## src/rtl/prng_arbiter.sv

```systemverilog
// Round-robin arbiter sharing one PRNG byte source among N requesters.
// Optional FILL watchdog (err port, generator re-reset) enabled by PRNG_ARB_TIMEOUT_EN.
module prng_arbiter #(
  parameter int N       = 4,
  parameter int TIMEOUT = 64
) (
  input  logic         clk,
  input  logic         res,
  input  logic [N-1:0] req,
  output logic [N-1:0] gnt,
  output logic [N-1:0] valid,
  output logic [7:0]   dout,
  output logic         prng_ena,
  output logic         prng_res,
`ifdef PRNG_ARB_TIMEOUT_EN
  output logic         err,
`endif
  input  logic [7:0]   prng_dout,
  input  logic         prng_done
);

  localparam int PW = (N > 1) ? $clog2(N) : 1;

  if (N < 2 || N > 8 || TIMEOUT < 48 || TIMEOUT > 255) begin : g_bad_cfg
    $error("prng_arbiter: N must be 2..8 and TIMEOUT 48..255");
  end

  typedef enum logic [1:0] {
    IDLE    = 2'd0,
    FILL    = 2'd1,
    DELIVER = 2'd2
  } state_t;

  state_t         r_state, w_state_nxt;
  logic [N-1:0]   r_gnt, w_gnt_nxt;
  logic [PW-1:0]  r_widx, w_widx_nxt;
  logic [PW-1:0]  r_ptr, w_ptr_nxt;
  logic [7:0]     r_dout, w_dout_nxt;
  logic           r_ena, w_ena_nxt;
  logic           r_prng_res, w_prng_res_nxt;
  logic           r_done_q;
  logic           w_byte_evt;
  logic           w_found;
  logic [PW-1:0]  w_win;

`ifdef PRNG_ARB_TIMEOUT_EN
  localparam logic [7:0] TO_LAST = 8'(TIMEOUT - 1);
  logic [7:0]     r_cnt, w_cnt_nxt;
  logic           r_err, w_err_nxt;
`endif

  // Only a rising edge of done counts, so a level left high from an earlier
  // enable window can never be mistaken for a fresh byte.
  assign w_byte_evt = prng_done & ~r_done_q;

  always_comb begin
    int idx;
    w_found = 1'b0;
    w_win   = '0;
    idx     = 0;
    for (int i = 1; i <= N; i++) begin
      idx = (int'(r_ptr) + i) % N;
      if (!w_found && req[PW'(idx)]) begin
        w_found = 1'b1;
        w_win   = PW'(idx);
      end
    end
  end

  always_comb begin
    w_state_nxt    = r_state;
    w_gnt_nxt      = r_gnt;
    w_widx_nxt     = r_widx;
    w_ptr_nxt      = r_ptr;
    w_dout_nxt     = r_dout;
    w_ena_nxt      = r_ena;
    w_prng_res_nxt = 1'b0;
`ifdef PRNG_ARB_TIMEOUT_EN
    w_cnt_nxt      = r_cnt;
    w_err_nxt      = 1'b0;
`endif
    case (r_state)
      IDLE: begin
        w_ena_nxt = 1'b0;
        // Hold off while the generator is still being reset.
        if (w_found && !r_prng_res) begin
          w_state_nxt = FILL;
          w_gnt_nxt   = {{(N-1){1'b0}}, 1'b1} << w_win;
          w_widx_nxt  = w_win;
          w_ena_nxt   = 1'b1;
`ifdef PRNG_ARB_TIMEOUT_EN
          w_cnt_nxt   = 8'd0;
`endif
        end
      end
      FILL: begin
`ifdef PRNG_ARB_TIMEOUT_EN
        w_cnt_nxt = r_cnt + 8'd1;
`endif
        if (w_byte_evt) begin
          w_dout_nxt  = prng_dout;
          w_ena_nxt   = 1'b0;
          w_state_nxt = DELIVER;
        end
`ifdef PRNG_ARB_TIMEOUT_EN
        else if (r_cnt == TO_LAST) begin
          w_err_nxt      = 1'b1;
          w_prng_res_nxt = 1'b1;
          w_gnt_nxt      = '0;
          w_ptr_nxt      = r_widx;
          w_ena_nxt      = 1'b0;
          w_state_nxt    = IDLE;
        end
`endif
      end
      DELIVER: begin
        w_gnt_nxt   = '0;
        w_ptr_nxt   = r_widx;
        w_ena_nxt   = 1'b0;
        w_state_nxt = IDLE;
      end
      default: begin
        w_gnt_nxt   = '0;
        w_ena_nxt   = 1'b0;
        w_state_nxt = IDLE;
      end
    endcase
  end

  always_ff @(posedge clk) begin
    if (!res) begin
      r_state    <= IDLE;
      r_gnt      <= '0;
      r_widx     <= '0;
      r_ptr      <= PW'(N - 1);
      r_dout     <= 8'h00;
      r_ena      <= 1'b0;
      r_prng_res <= 1'b1;
      r_done_q   <= 1'b0;
    end else begin
      r_state    <= w_state_nxt;
      r_gnt      <= w_gnt_nxt;
      r_widx     <= w_widx_nxt;
      r_ptr      <= w_ptr_nxt;
      r_dout     <= w_dout_nxt;
      r_ena      <= w_ena_nxt;
      r_prng_res <= w_prng_res_nxt;
      r_done_q   <= prng_done;
    end
  end

`ifdef PRNG_ARB_TIMEOUT_EN
  always_ff @(posedge clk) begin
    if (!res) begin
      r_cnt <= 8'd0;
      r_err <= 1'b0;
    end else begin
      r_cnt <= w_cnt_nxt;
      r_err <= w_err_nxt;
    end
  end

  assign err = r_err;
`endif

  // A withdrawn request simply masks the strobe; the byte is dropped.
  assign valid    = (r_state == DELIVER) ? (r_gnt & req) : '0;
  assign gnt      = r_gnt;
  assign dout     = r_dout;
  assign prng_ena = r_ena;
  assign prng_res = r_prng_res;

endmodule

```

## config.mk

```make
export PLATFORM = ihp-sg13g2
export DESIGN_NAME = prng_arbiter
export DESIGN_NICKNAME = d
export VERILOG_FILES = /design/src/rtl/prng_arbiter.sv
export SDC_FILE = /design/constraint.sdc
export NUM_CORES = 1
export LEC_CHECK = 0
export ABC_AREA = 1
export BUFFER_PORTS_ARGS = -buffer_cell sg13g2_buf_2
export CAP_MARGIN = 40
export CORE_UTILIZATION = 45
export DETAILED_ROUTE_END_ITERATION = 7
export MAX_ROUTING_LAYER = Metal4
export PLACE_DENSITY_LB_ADDON = 0.3
export SYNTH_ARGS = -nofsm -noshare
export SYNTH_HDL_FRONTEND = slang
export SYNTH_SLANG_ARGS = --single-unit
```

## constraint.sdc

```tcl
create_clock -name clk -period 1.2 [get_ports clk]
set_input_delay 0 -clock clk [delete_from_list [all_inputs] [get_ports clk]]
set_output_delay 0 -clock clk [all_outputs]
set_load 0.05 [all_outputs]
```

==> Word-level counts from Yosys, hierarchy flattened <==
Index checks and enable logic that the tools add are counted.
{ "op_classes": {"add_sub_neg": 4, "n_lt_le_gt_ge": 4, "eq_ne": 4, "shift": 1, "mux": 30, "bitwise_logic": 4, "n_reduce_logical": 13} }
{ "op_table": {"columns": ["op", "n"], "rows": [
  ["$lt 2x4->1 const B", 4],
  ["$mux 1", 15],
  ["$mux 2", 6],
  ["$bmux 1 s2", 4],
  ["$mux 4", 2],
  ["$pmux 4 s2", 1],
  ["$reduce_and 2->1", 4],
  ["$add 2x1->2 const B", 2],
  ["$add 2x2->2 const B", 2],
  ["$and 4x4->4", 1],
  ["$logic_and 1x1->1", 4],
  ["$logic_not 1->1", 4],
  ["$ne 2x2->1 const B", 2],
  ["$pmux 2 s2", 1],
  ["$shl 1x2->4 const A", 1],
  ["$eq 2x1->1 const B", 1],
  ["$eq 2x2->1 const B", 1],
  ["$logic_not 2->1", 1],
  ["$not 1->1", 2],
  ["$pmux 1 s2", 1],
  ["$and 1x1->1", 1]
]} }
{ "totals": {"regBits": 21, "output_inout_bits": 18} }

==> Logic depth before layout (Yosys ltp) <==
Gate-level depths: netlist of run 1.
{ "depth": {"ltp_word": 17, "ltp_mapped": 11, "ltp_nobuf": 11} }

==> Worst setup path after synthesis of run 1 <==
No wires, ideal clock.
{ "synth_path": {"path_kind": "flip-flop to flip-flop", "start": "register r_ptr[0]", "end": "register r_gnt[0] (netlist: gnt[0])", "setup_time_ps": 126, "t_arrival_ps": 893, "required_time_ps": 1074, "setup_slack_ps": 182, "path_stages_with_launch": 9, "path_buffers": 1, "path_cell_list": "dfrbpq_1 > buf_16 > xor2_1 > nor2_2 > nor2_2 > nand3_1 > a21oi_2 > nand2_1 > a21oi_1"} }
{ "synth_via": {"elab_chain_len": 17, "elab_cells_between_ends": 36, "classes_between": "add/sub: 4; eq/ne: 1; shift: 1; mux: 22; reduce/logical: 8"} }
{ "synth_rtl": {"columns": ["element", "line", "rtl"], "rows": [
  ["start, declared", "37", "logic [PW-1:0] r_ptr, w_ptr_nxt;"],
  ["start signal, assigned", "135", "r_ptr <= PW'(N - 1);"],
  ["start signal, assigned", "144", "r_ptr <= w_ptr_nxt;"],
  ["$add 2x1->2", "62", "idx = (int'(r_ptr) + i) % N;"],
  ["$bmux 1 s2", "63", "if (!w_found && req[PW'(idx)]) begin"],
  ["$mux 1 (not written as such) (2 in a row)", "63", null],
  ["$mux 1", "63", null],
  ["$logic_not 1->1", "63", null],
  ["$logic_and 1x1->1", "63", null],
  ["$mux 1", "63", null],
  ["$logic_not 1->1", "63", null],
  ["$logic_and 1x1->1", "63", null],
  ["$mux 1", "63", null],
  ["$logic_not 1->1", "63", null],
  ["$logic_and 1x1->1", "63", null],
  ["$mux 2 or $mux 1 (tied branches)", "63", null],
  ["$shl 1x2->4 or $logic_and 1x1->1 (tied branches)", "88, 86", null],
  ["$mux 4 or $ne 2x2->1 (tied branches)", null, null],
  ["$pmux 4 s2 or $reduce_and 2->1 (tied branches)", null, null],
  ["end signal, assigned", "142", "r_gnt <= w_gnt_nxt;"],
  ["end, declared", "35", "logic [N-1:0] r_gnt, w_gnt_nxt;"]
]} }
Several ways; a longest one is shown, not always the timed one. The select of a mux whose other input is x is not followed.
A chain may end at the register's enable or synchronous reset.

==> Worst setup path after layout of run 1 <==
Ends and elaborated chain as after synthesis.

==> results of run 1 <==
-- per-stage QoR --
step / std cells / instance area (um2) / power, mW / setup TNS (ns)
after global routing: 219 / 2770 / 1.60 / -0.0885
after floorplan: 175 / 2350 / 1.16 / 0
after global placement: 209 / 2620 / 1.22 / 0
final: 219 / 2770 / 1.54 / 0
after detailed placement: 209 / 2620 / 1.23 / -0.0206
after CTS: 218 / 2730 / 1.54 / 0
-- where the power goes --
group          internal [mW]  total [mW]  switching [mW]
clock network          0.161       0.312           0.151
logic                 0.0745       0.224           0.150
registers              0.986        1.00          0.0149
total                   1.22        1.54           0.315
-- critical path, cell delays in order, from the launching register on --
cell      delay [ns]
dfrbpq_2        0.23
buf_8           0.10
nor2_2          0.04
nor3_1          0.13
nor2_2          0.07
nand2_1         0.04
nand3_1         0.17
a21oi_2         0.12
nand2_1         0.06
a21oi_1         0.07
-- per-layer routing --
layer | vias to the layer above | wire length [um] | global-route usage, %
Metal1 | 614 | - | -
Metal2 | 481 | 2260 | 14.9
Metal3 | 22 | 1580 | 7.38
Metal4 | 0 | 105 | 0.179
Metal5 | - | 0 | -
-- logic make-up (layout without fill, tap and decap cells) --
kind of cell / Yosys count / in the layout / share of synthesized area, %
AOI/OAI and AO/OA: 34 / 34 / 14.2
other: 1 / 21 / 0.329
xor gates and xnor gates: 2 / 2 / 1.32
and+or+nand+nor: 68 / 68 / 28.1
DFF: 21 / 21 / 46.7
buffers and inverters: 29 / 73 / 9.30
-- cell usage in the layout (no fill, tap or decap), types with 2 or more instances in the layout --
cell type  count
buf_4          5
a21oi_1       19
nand2_1       25
nor2_1         7
and3_1         4
dfrbpq_1      19
nand3_1        5
inv_1         27
nor2_2        15
buf_2         33
tiehi         21
o21ai_1       14
buf_1          5
dfrbpq_2       2
nand2_2        7
-- area by class of cell --
cell class,count,area (um2)
clock inverters,3,16.3
repair buffers,40,376
inverters,25,142
multi-input cells,104,974
tie cells,21,152
fillers,269,1970
clock buffers,5,72.6
flip-flops and latches,21,1030
-- sequential cells by signal, summed over array words and instances (netlist names) --
signal and cells:
prng_res 1, prng_ena 1, r_done_q 1, dout 8, r_ptr 2, r_state 2, r_widx 2, gnt 4
-- what timing repair did --
action,in CTS,in global routing
gates resized for setup,1,8
hold buffers,1,0
setup buffers,0,1
setup endpoints to repair,4,4
pin swaps,0,13
hold endpoints to repair,1,0
-- worst max-delay path by stage --
stage	endpoint	cells after the start	slack (ns)	startpoint
2_1_floorplan	gnt[0]	8	0.18	r_ptr[0]
6_report	gnt[0]	9	0.04	r_ptr[0]
4_1_cts	gnt[0]	9	0.03	r_ptr[0]
3_3_place_gp	gnt[0]	9	0.04	r_ptr[0]
3_5_place_dp	gnt[0]	9	-0.01	r_ptr[0]
5_1_grt	gnt[0]	10	-0.03	r_ptr[0]
==> flow_metrics.py, run 1 <==
metrics = {
    "detailed_routing": {
        "dr.pass1.iters": 4,
        "routed_via_density": 5.10,
        "vias": 1117,
        "wl_um": 3950,
        "drt-initial-drc-count": 104,
        "drcViolationCount": 0,
        "drtAntennaViolNets": 0,
        "post_drt_wl_per_cell_um": 18.1,
    },
    "clock_tree": {
        "path_clk_slew_ns": 0.04,
        "clock_latency_ns": 0.19,
        "cts_buffer_depth": 2,
        "ctsHtreeMaxLevel": 2,
        "root_buffer": "buf_4",
        "cts-buffers-inserted": 5,
        "clock_sinks": 21,
        "cts_tree": "done",
    },
    "synth": {
        "synth.area.top_cells": "dfrbpq_1 47%, nand2_1 8.6%, a21oi_1 7.8%",
        "post-synth-top-count-cell": "nand2_1",
        "syn_area_um2": 2200,
        "ys_warn_count": 1,
        "synth_cells": 155,
        "ys_types": 22,
        "synth_top_area_cell": "dfrbpq_1",
        "syn_area_per_cell_um2": 14.2,
        "synth_seq_cells": 21,
        "synth_top_area_share_pct": 46.7,
        "yosys-top-cells-count": "26 x nand2_1, 24 x inv_1, 21 x dfrbpq_1, 19 x a21oi_1",
        "ys_seq_area_share_pct": 46.7,
        "yosys_most_used_dff": "dfrbpq_1",
    },
    "global_route": {
        "antenna_found_initial": 0,
        "grt_usage_pct": 7.47,
        "grt_max_degree": 9,
        "grt_pass1_wl_um": 6520,
        "gr-total-overflow": 0,
        "grt_pass1_vias": 1129,
    },
    "floorplan": {
        "tap_cells": 0,
        "core-area_um2": 4740,
        "ios": 33,
        "die_x_um": 105,
        "start_util_pct": 46.6,
        "num_rows": 18,
        "die_y_um": 105,
        "dieArea_um2": 11000,
    },
    "placed_design": {
        "io_buffers": 32,
        "gp_congestion": 0.654,
        "dp_hpwl_um": 3320,
        "dp_worst_setup_slack_ns": -0.0136,
    },
    "sta": {
        "finalCriticalPeriod_ns": 1.16,
        "finalMaxSlewViolations": 0,
        "drv_fanout": 0,
        "fin_skew_ns": 0.00242,
        "worst_hold_slack_ns": 0.00575,
        "maxClockFrequency_ghz": 0.864,
        "fin_ws_ns": 0.0423,
        "rsz0062_at_grt": "yes",
        "hold_viol": 0,
        "slew_headroom_pct": 88.5,
        "fin_crit_sh_pct": 96.5,
        "setup_violations": 0,
        "tightest_slew_ns": 0.287,
    },
    "setup_path": {
        "r2r-end": "gnt[0]",
        "path_class": "flop to flop",
        "reg2reg_depth": 9,
        "end_kind": "flop",
        "rrSetupSlack_ns": 0.04,
        "critPathMaxFanout": 6,
        "r2r_start": "r_ptr[0]",
        "start_kind": "flop",
        "crit_arrival_ns": 1.22,
        "crit_required_ns": 1.26,
    },
    "cells_and_area": {
        "area_growth_pct": 25.4,
        "post-route-util_pct": 58.4,
        "fin_nets": 233,
        "drive_gt1_share_pct": 31.1,
        "antenna_cells": 0,
    },
    "min_path": {
        "hold_path_class": "primary input to flop",
        "min-delay-start": "res",
        "holdPathStages": 3,
        "hold_end": "r_done_q",
    },
    "pwr": {
        "cellLeakagePower_nw": 137,
        "ir_drop_uv": 10500,
        "cellPowerDensity_nw_per_um2": 556,
    },
    "status": {
        "status": "completed",
    },
    "run": {
        "maxCapViolCount": 0,
    },
}
Note: power is estimated with default switching activity, not from simulation.
==> inputs of run 2 (changes only) <==
- clock period: 1.2 -> 1.03 ns (I/O delays scaled with it)
==> run 2 against run 1 <==
Compared with the run above:
- clock skew hardly changed
- non-clock buffer count is 13 higher
- the run now ends with setup timing unresolved
- core utilization is 2.9 points higher
- highest routed layer unchanged
- sequential power is 17% higher
- routed wire length is 8.2% higher
- cell count is 5.9% higher
- die area stayed put
==> flow_metrics.py, run 2 (synthesis gave the netlist of run 1 again) <==
metrics = {
    "status": {
        "failed_checks": "setup timing",
        "status": "finished, violations left",
    },
    "placed_design": {
        "gp_congestion": 0.655,
        "dp_worst_setup_slack_ns": -0.110,
        "placed_cells_incl_taps": 216,
        "dp_hpwl_um": 3490,
        "placed_area_um2": 2670,
        "io_buffers": 32,
    },
    "sta": {
        "drv_fanout": 0,
        "fin_crit_sh_pct": 110,
        "maxClockFrequency_ghz": 0.885,
        "setup_violations": 8,
        "tightest_slew_ns": 0.170,
        "hold_viol": 0,
        "rsz0062_at_grt": "yes",
        "slew_headroom_pct": 93.2,
        "finalCriticalPeriod_ns": 1.13,
        "fin_ws_ns": -0.100,
        "finalMaxSlewViolations": 0,
        "fin_skew_ns": 0.00218,
    },
    "min_path": {
        "hold_path_class": "primary input to flop",
    },
    "clock_tree": {
        "ctsHtreeMaxLevel": 2,
        "cts-buffers-inserted": 5,
        "cts_tree": "done",
        "root_buffer": "buf_4",
        "clock_sinks": 21,
        "clock_latency_ns": 0.19,
        "cts_buffer_depth": 2,
        "path_clk_slew_ns": 0.04,
    },
    "pwr": {
        "cellPowerDensity_nw_per_um2": 628,
        "switching_power_uw": 382,
        "pwr-share-clk_pct": 20.3,
        "combPwrFrac_pct": 15.6,
        "switching_share_pct": 21.0,
        "p_int_mw": 1.44,
        "cellLeakagePower_nw": 131,
        "ir_drop_uv": 5810,
        "p_seq_share_pct": 64.1,
    },
    "setup_path": {
        "slowest_stage": "dfrbpq_2",
        "cpPeakStageDelay_ns": 0.21,
        "crit_required_ns": 1.10,
        "path_class": "flop to flop",
        "cp_cell_sequence": "buf_8 > xor2_1 > buf_1 > nor2_1 > nand3_1 > nor2b_2 > nor2_2 > nand2_1 > a21oi_1",
        "crit_family": "simple AND/OR/NAND/NOR gates",
        "path_buf_inv": 2,
        "critPathMaxFanout": 4,
        "crit_arrival_ns": 1.20,
        "start_kind": "flop",
        "end_kind": "flop",
    },
    "detailed_routing": {
        "drt-initial-drc-count": 86,
        "wl_um": 4280,
        "post_drt_wl_per_cell_um": 18.4,
        "vias": 1183,
        "routed_via_density": 5.10,
        "drtAntennaViolNets": 0,
        "dr.pass1.iters": 4,
        "drcViolationCount": 0,
    },
    "global_route": {
        "grt_max_degree": 9,
        "grt_pass1_vias": 1181,
        "gr-total-overflow": 0,
        "antenna_found_initial": 0,
        "grt_pass1_wl_um": 7240,
        "grt_usage_pct": 8.47,
    },
    "cells_and_area": {
        "post-route-util_pct": 61.3,
        "final_common_cell": "buf_2",
        "antenna_cells": 0,
        "final_cell_mix": "34 x buf_2, 27 x inv_1, 26 x nand2_1",
        "final_cells": 232,
        "largest_reg_flops": 8,
        "drive_gt1_share_pct": 29.3,
        "design_area_um2": 2900,
        "area_growth_pct": 31.6,
        "fin_nets": 246,
    },
    "floorplan": {
        "ios": 33,
        "start_util_pct": 46.6,
        "die_y_um": 105,
        "num_rows": 18,
        "dieArea_um2": 11000,
        "tap_cells": 0,
        "die_x_um": 105,
        "core-area_um2": 4740,
    },
    "run": {
        "maxCapViolCount": 0,
    },
}
-- run 2: cell count changes in the layout (fill, tap and decap cells not counted) --
cell	before	now
buf_2	33	34
inv_2	0	1
dfrbpq_2	2	1
nand2_1	25	26
inv_4	1	0
buf_1	5	12
nor2_2	15	16
nor2_1	7	6
nand2_2	7	6
dfrbpq_1	19	20
dlygate4sd3_1	1	6
-- run 2: final timing paths --
check,from,cells past startpoint,slack (ns),to
max,r_ptr[0],9,-0.10,gnt[3]
min,prng_dout[1],3,0.008,dout[1]
max reg2reg,r_ptr[0],9,-0.10,gnt[3]
min reg2reg,dout[1],2,0.29,dout[1]
-- run 2: power by group through the flow --
stage	clock network, mW	registers (mW)	logic, mW
floorplan	0	1.22	0.131
finish	0.370	1.17	0.284
detailed placement	0	1.18	0.259
global placement	0	1.18	0.253
CTS	0.383	1.17	0.277
global route	0.418	1.17	0.316
-- run 2: repair_timing --
| item | in CTS | in global routing |
|---|---|---|
| endpoints found under the hold margin | 2 | 1 |
| gates cloned | 0 | 0 |
| setup endpoints to repair | 12 | 13 |
| setup buffers | 1 | 1 |
| gates resized for setup | 6 | 1 |
| hold buffers | 5 | 1 |
| pin swaps | 1 | 2 |
-- run 2: tightest hold or removal path: stages --
cell and delay [ns]:
buf_2 0.06, o21ai_1 0.08, a21oi_1 0.03
-- run 2: routing by layer --
metal	up-vias	track usage (%)	routed length (um)
Metal5	-	-	0
Metal3	26	8.12	1680
Metal2	521	17.0	2430
Metal1	636	-	-
Metal4	0	0.447	166
-- run 2: area by class of cell --
class	count	area (um2)
clock buffers	5	72.6
clock inverters	3	16.3
tie cells	21	152
repair buffers	53	517
flip-flops and latches	21	1030
inverters	25	138
multi-input cells	104	974
fillers	260	1830
-- run 2: per-stage QoR --
step	TNS [ns]	hold slack (ns)	total power, mW
6_report	-0.514	0.00848	1.82
5_1_grt	-1.44	0.000926	1.90
4_1_cts	-0.348	0.00303	1.83
3_5_place_dp	-0.632	0.162	1.44
3_3_place_gp	-0.322	0.159	1.43
2_1_floorplan	0	0.0794	1.35
==> inputs of run 3 (changes only) <==
- CELL_PAD_IN_SITES_DETAIL_PLACEMENT: unset -> 1
- CELL_PAD_IN_SITES_GLOBAL_PLACEMENT: unset -> 2
- CORE_UTILIZATION: 45 -> 30
==> run 3 against run 2 <==
Compared with the run above:
- the flow still finishes with violations (setup timing)
- die area grew 32%
- cell area is essentially flat
- critical path depth grew 1
- power shrank 0.13%
- worst hold slack gained 0.0098 ns
- count of clock-buffer cells in the layout is the same
- non-clock buffer count is the same
- register-to-register slack is essentially flat
- critical endpoint is now gnt[2]
- cell count is the same
- sequential power is essentially flat
- highest routed layer unchanged
- core utilization shrank 20 points
==> flow_metrics.py, run 3 (synthesis gave the netlist of run 1 again) <==
metrics = {
    "cells_and_area": {
        "final_common_cell": "buf_2",
        "post-route-util_pct": 40.9,
        "final_cell_mix": "36 x buf_2, 26 x inv_1, 24 x nand2_1",
        "largest_reg_flops": 8,
        "area_growth_pct": 31.7,
        "fillers": 541,
        "drive_gt1_share_pct": 32.8,
        "fin_nets": 246,
        "design_area_um2": 2900,
        "final_cells": 232,
        "antenna_cells": 0,
    },
    "placed_design": {
        "gp_congestion": 0.638,
        "dp_hpwl_um": 3860,
        "placed_area_um2": 2690,
        "io_buffers": 32,
        "placed_cells_incl_taps": 216,
    },
    "clock_tree": {
        "clock_sinks": 21,
        "cts_buffer_depth": 2,
        "path_clk_slew_ns": 0.04,
        "clock_latency_ns": 0.19,
        "cts-buffers-inserted": 5,
        "root_buffer": "buf_4",
        "ctsHtreeMaxLevel": 2,
        "cts_tree": "done",
    },
    "setup_path": {
        "r2r_start": "r_ptr[0]",
        "crit_arrival_ns": 1.18,
        "crit_start": "r_ptr[0]",
        "path_class": "flop to flop",
        "rrSetupSlack_ns": -0.09,
        "critPathMaxFanout": 7,
        "crit_required_ns": 1.10,
        "start_kind": "flop",
        "end_kind": "flop",
    },
    "run": {
        "maxCapViolCount": 0,
    },
    "global_route": {
        "grt_pass1_vias": 1271,
        "grt_pass1_wl_um": 7490,
        "gr-total-overflow": 0,
        "grt_usage_pct": 6.49,
        "grt_max_degree": 9,
        "antenna_found_initial": 0,
    },
    "sta": {
        "drv_fanout": 0,
        "setup_violations": 8,
        "worst_hold_slack_ns": 0.0183,
        "hold_viol": 0,
        "slew_headroom_pct": 92.9,
        "tightest_slew_ns": 0.178,
        "finalMaxSlewViolations": 0,
        "tns_ns": -0.421,
        "fin_ws_ns": -0.0862,
        "finalCriticalPeriod_ns": 1.12,
        "fin_skew_ns": 0.00234,
        "maxClockFrequency_ghz": 0.896,
        "rsz0062_at_grt": "yes",
        "fin_crit_sh_pct": 108,
    },
    "pwr": {
        "ir_drop_uv": 4930,
        "switching_share_pct": 20.9,
        "cellLeakagePower_nw": 251,
        "switching_power_uw": 380,
        "p_seq_share_pct": 64.2,
        "cellPowerDensity_nw_per_um2": 626,
        "combPwrFrac_pct": 15.7,
        "p_int_mw": 1.44,
        "pwr-share-clk_pct": 20.2,
    },
    "detailed_routing": {
        "vias": 1146,
        "post_drt_wl_per_cell_um": 19.9,
        "drcViolationCount": 0,
        "routed_via_density": 4.94,
        "drtAntennaViolNets": 0,
        "wl_um": 4630,
        "drt-initial-drc-count": 40,
        "dr.pass1.iters": 4,
    },
    "floorplan": {
        "start_util_pct": 31.0,
        "num_rows": 22,
        "dieArea_um2": 14600,
        "tap_cells": 0,
        "core-area_um2": 7110,
        "ios": 33,
        "die_x_um": 121,
        "die_y_um": 121,
    },
    "min_path": {
        "hold_path_class": "primary input to flop",
        "min-delay-start": "prng_dout[7]",
    },
    "status": {
        "failed_checks": "setup timing",
        "status": "finished, violations left",
    },
}
run 3: cell count changes in the layout (fill, tap and decap cells not counted), sizes merged:
| cell | change |
|---|---|
| dlygate4sd3 | -3 |
| buf | +3 |
run 3: through the flow:
stage | power [mW] | setup WS (ns)
floorplan | 1.35 | 0.0117
global placement | 1.44 | -0.104
detailed placement | 1.45 | -0.160
CTS | 1.84 | -0.0950
global route | 1.90 | -0.191
finish | 1.82 | -0.0862
run 3: layout make-up:
cell class	instances	area, um2	area share (%)
clock buffers	5	72.6	2.50
flip-flops and latches	21	1030	35.6
repair buffers	53	501	17.2
tie cells	21	152	5.25
clock inverters	3	16.3	0.563
inverters	25	140	4.81
multi-input cells	104	989	34.1
run 3: power groups by stage:
stage	Sequential, mW	Combinational (mW)	Clock (mW)
after floorplan	1.22	0.131	0
after global placement	1.18	0.259	0
after detailed placement	1.18	0.267	0
after CTS	1.17	0.283	0.387
after global routing	1.17	0.319	0.414
final	1.17	0.285	0.367
run 3: path summary, 6_finish.rpt:
kind,to,cells past startpoint
min reg2reg,dout[1],2
max,gnt[2],10
min,dout[7],3
max reg2reg,gnt[2],10
run 3: timing repair:
item | CTS | global route
endpoints found under the setup margin | 12 | 10
gates resized for setup | 8 | 3
hold endpoints to repair | 3 | 0
hold buffers | 3 | 0
pin swaps | 8 | 3
setup buffers | 4 | 1
run 3: layer usage:
metal / global-route usage (%) / vias to the layer above / wire length (um)
Metal1: - / 638 / -
Metal2: 12.5 / 496 / 2680
Metal3: 6.89 / 12 / 1890
Metal4: 0 / 0 / 62
Metal5: - / - / 0
run 3: critical path, cell delays in order, from the launching register on:
cell and delay, ns:
dfrbpq_2 0.20, buf_8 0.09, nand2_2 0.03, o21ai_1 0.08, nor2_2 0.10, nand4_1 0.18, nand2_1 0.08, nor2b_2 0.05
nor2_2 0.06, nand2_1 0.06, a21oi_1 0.07
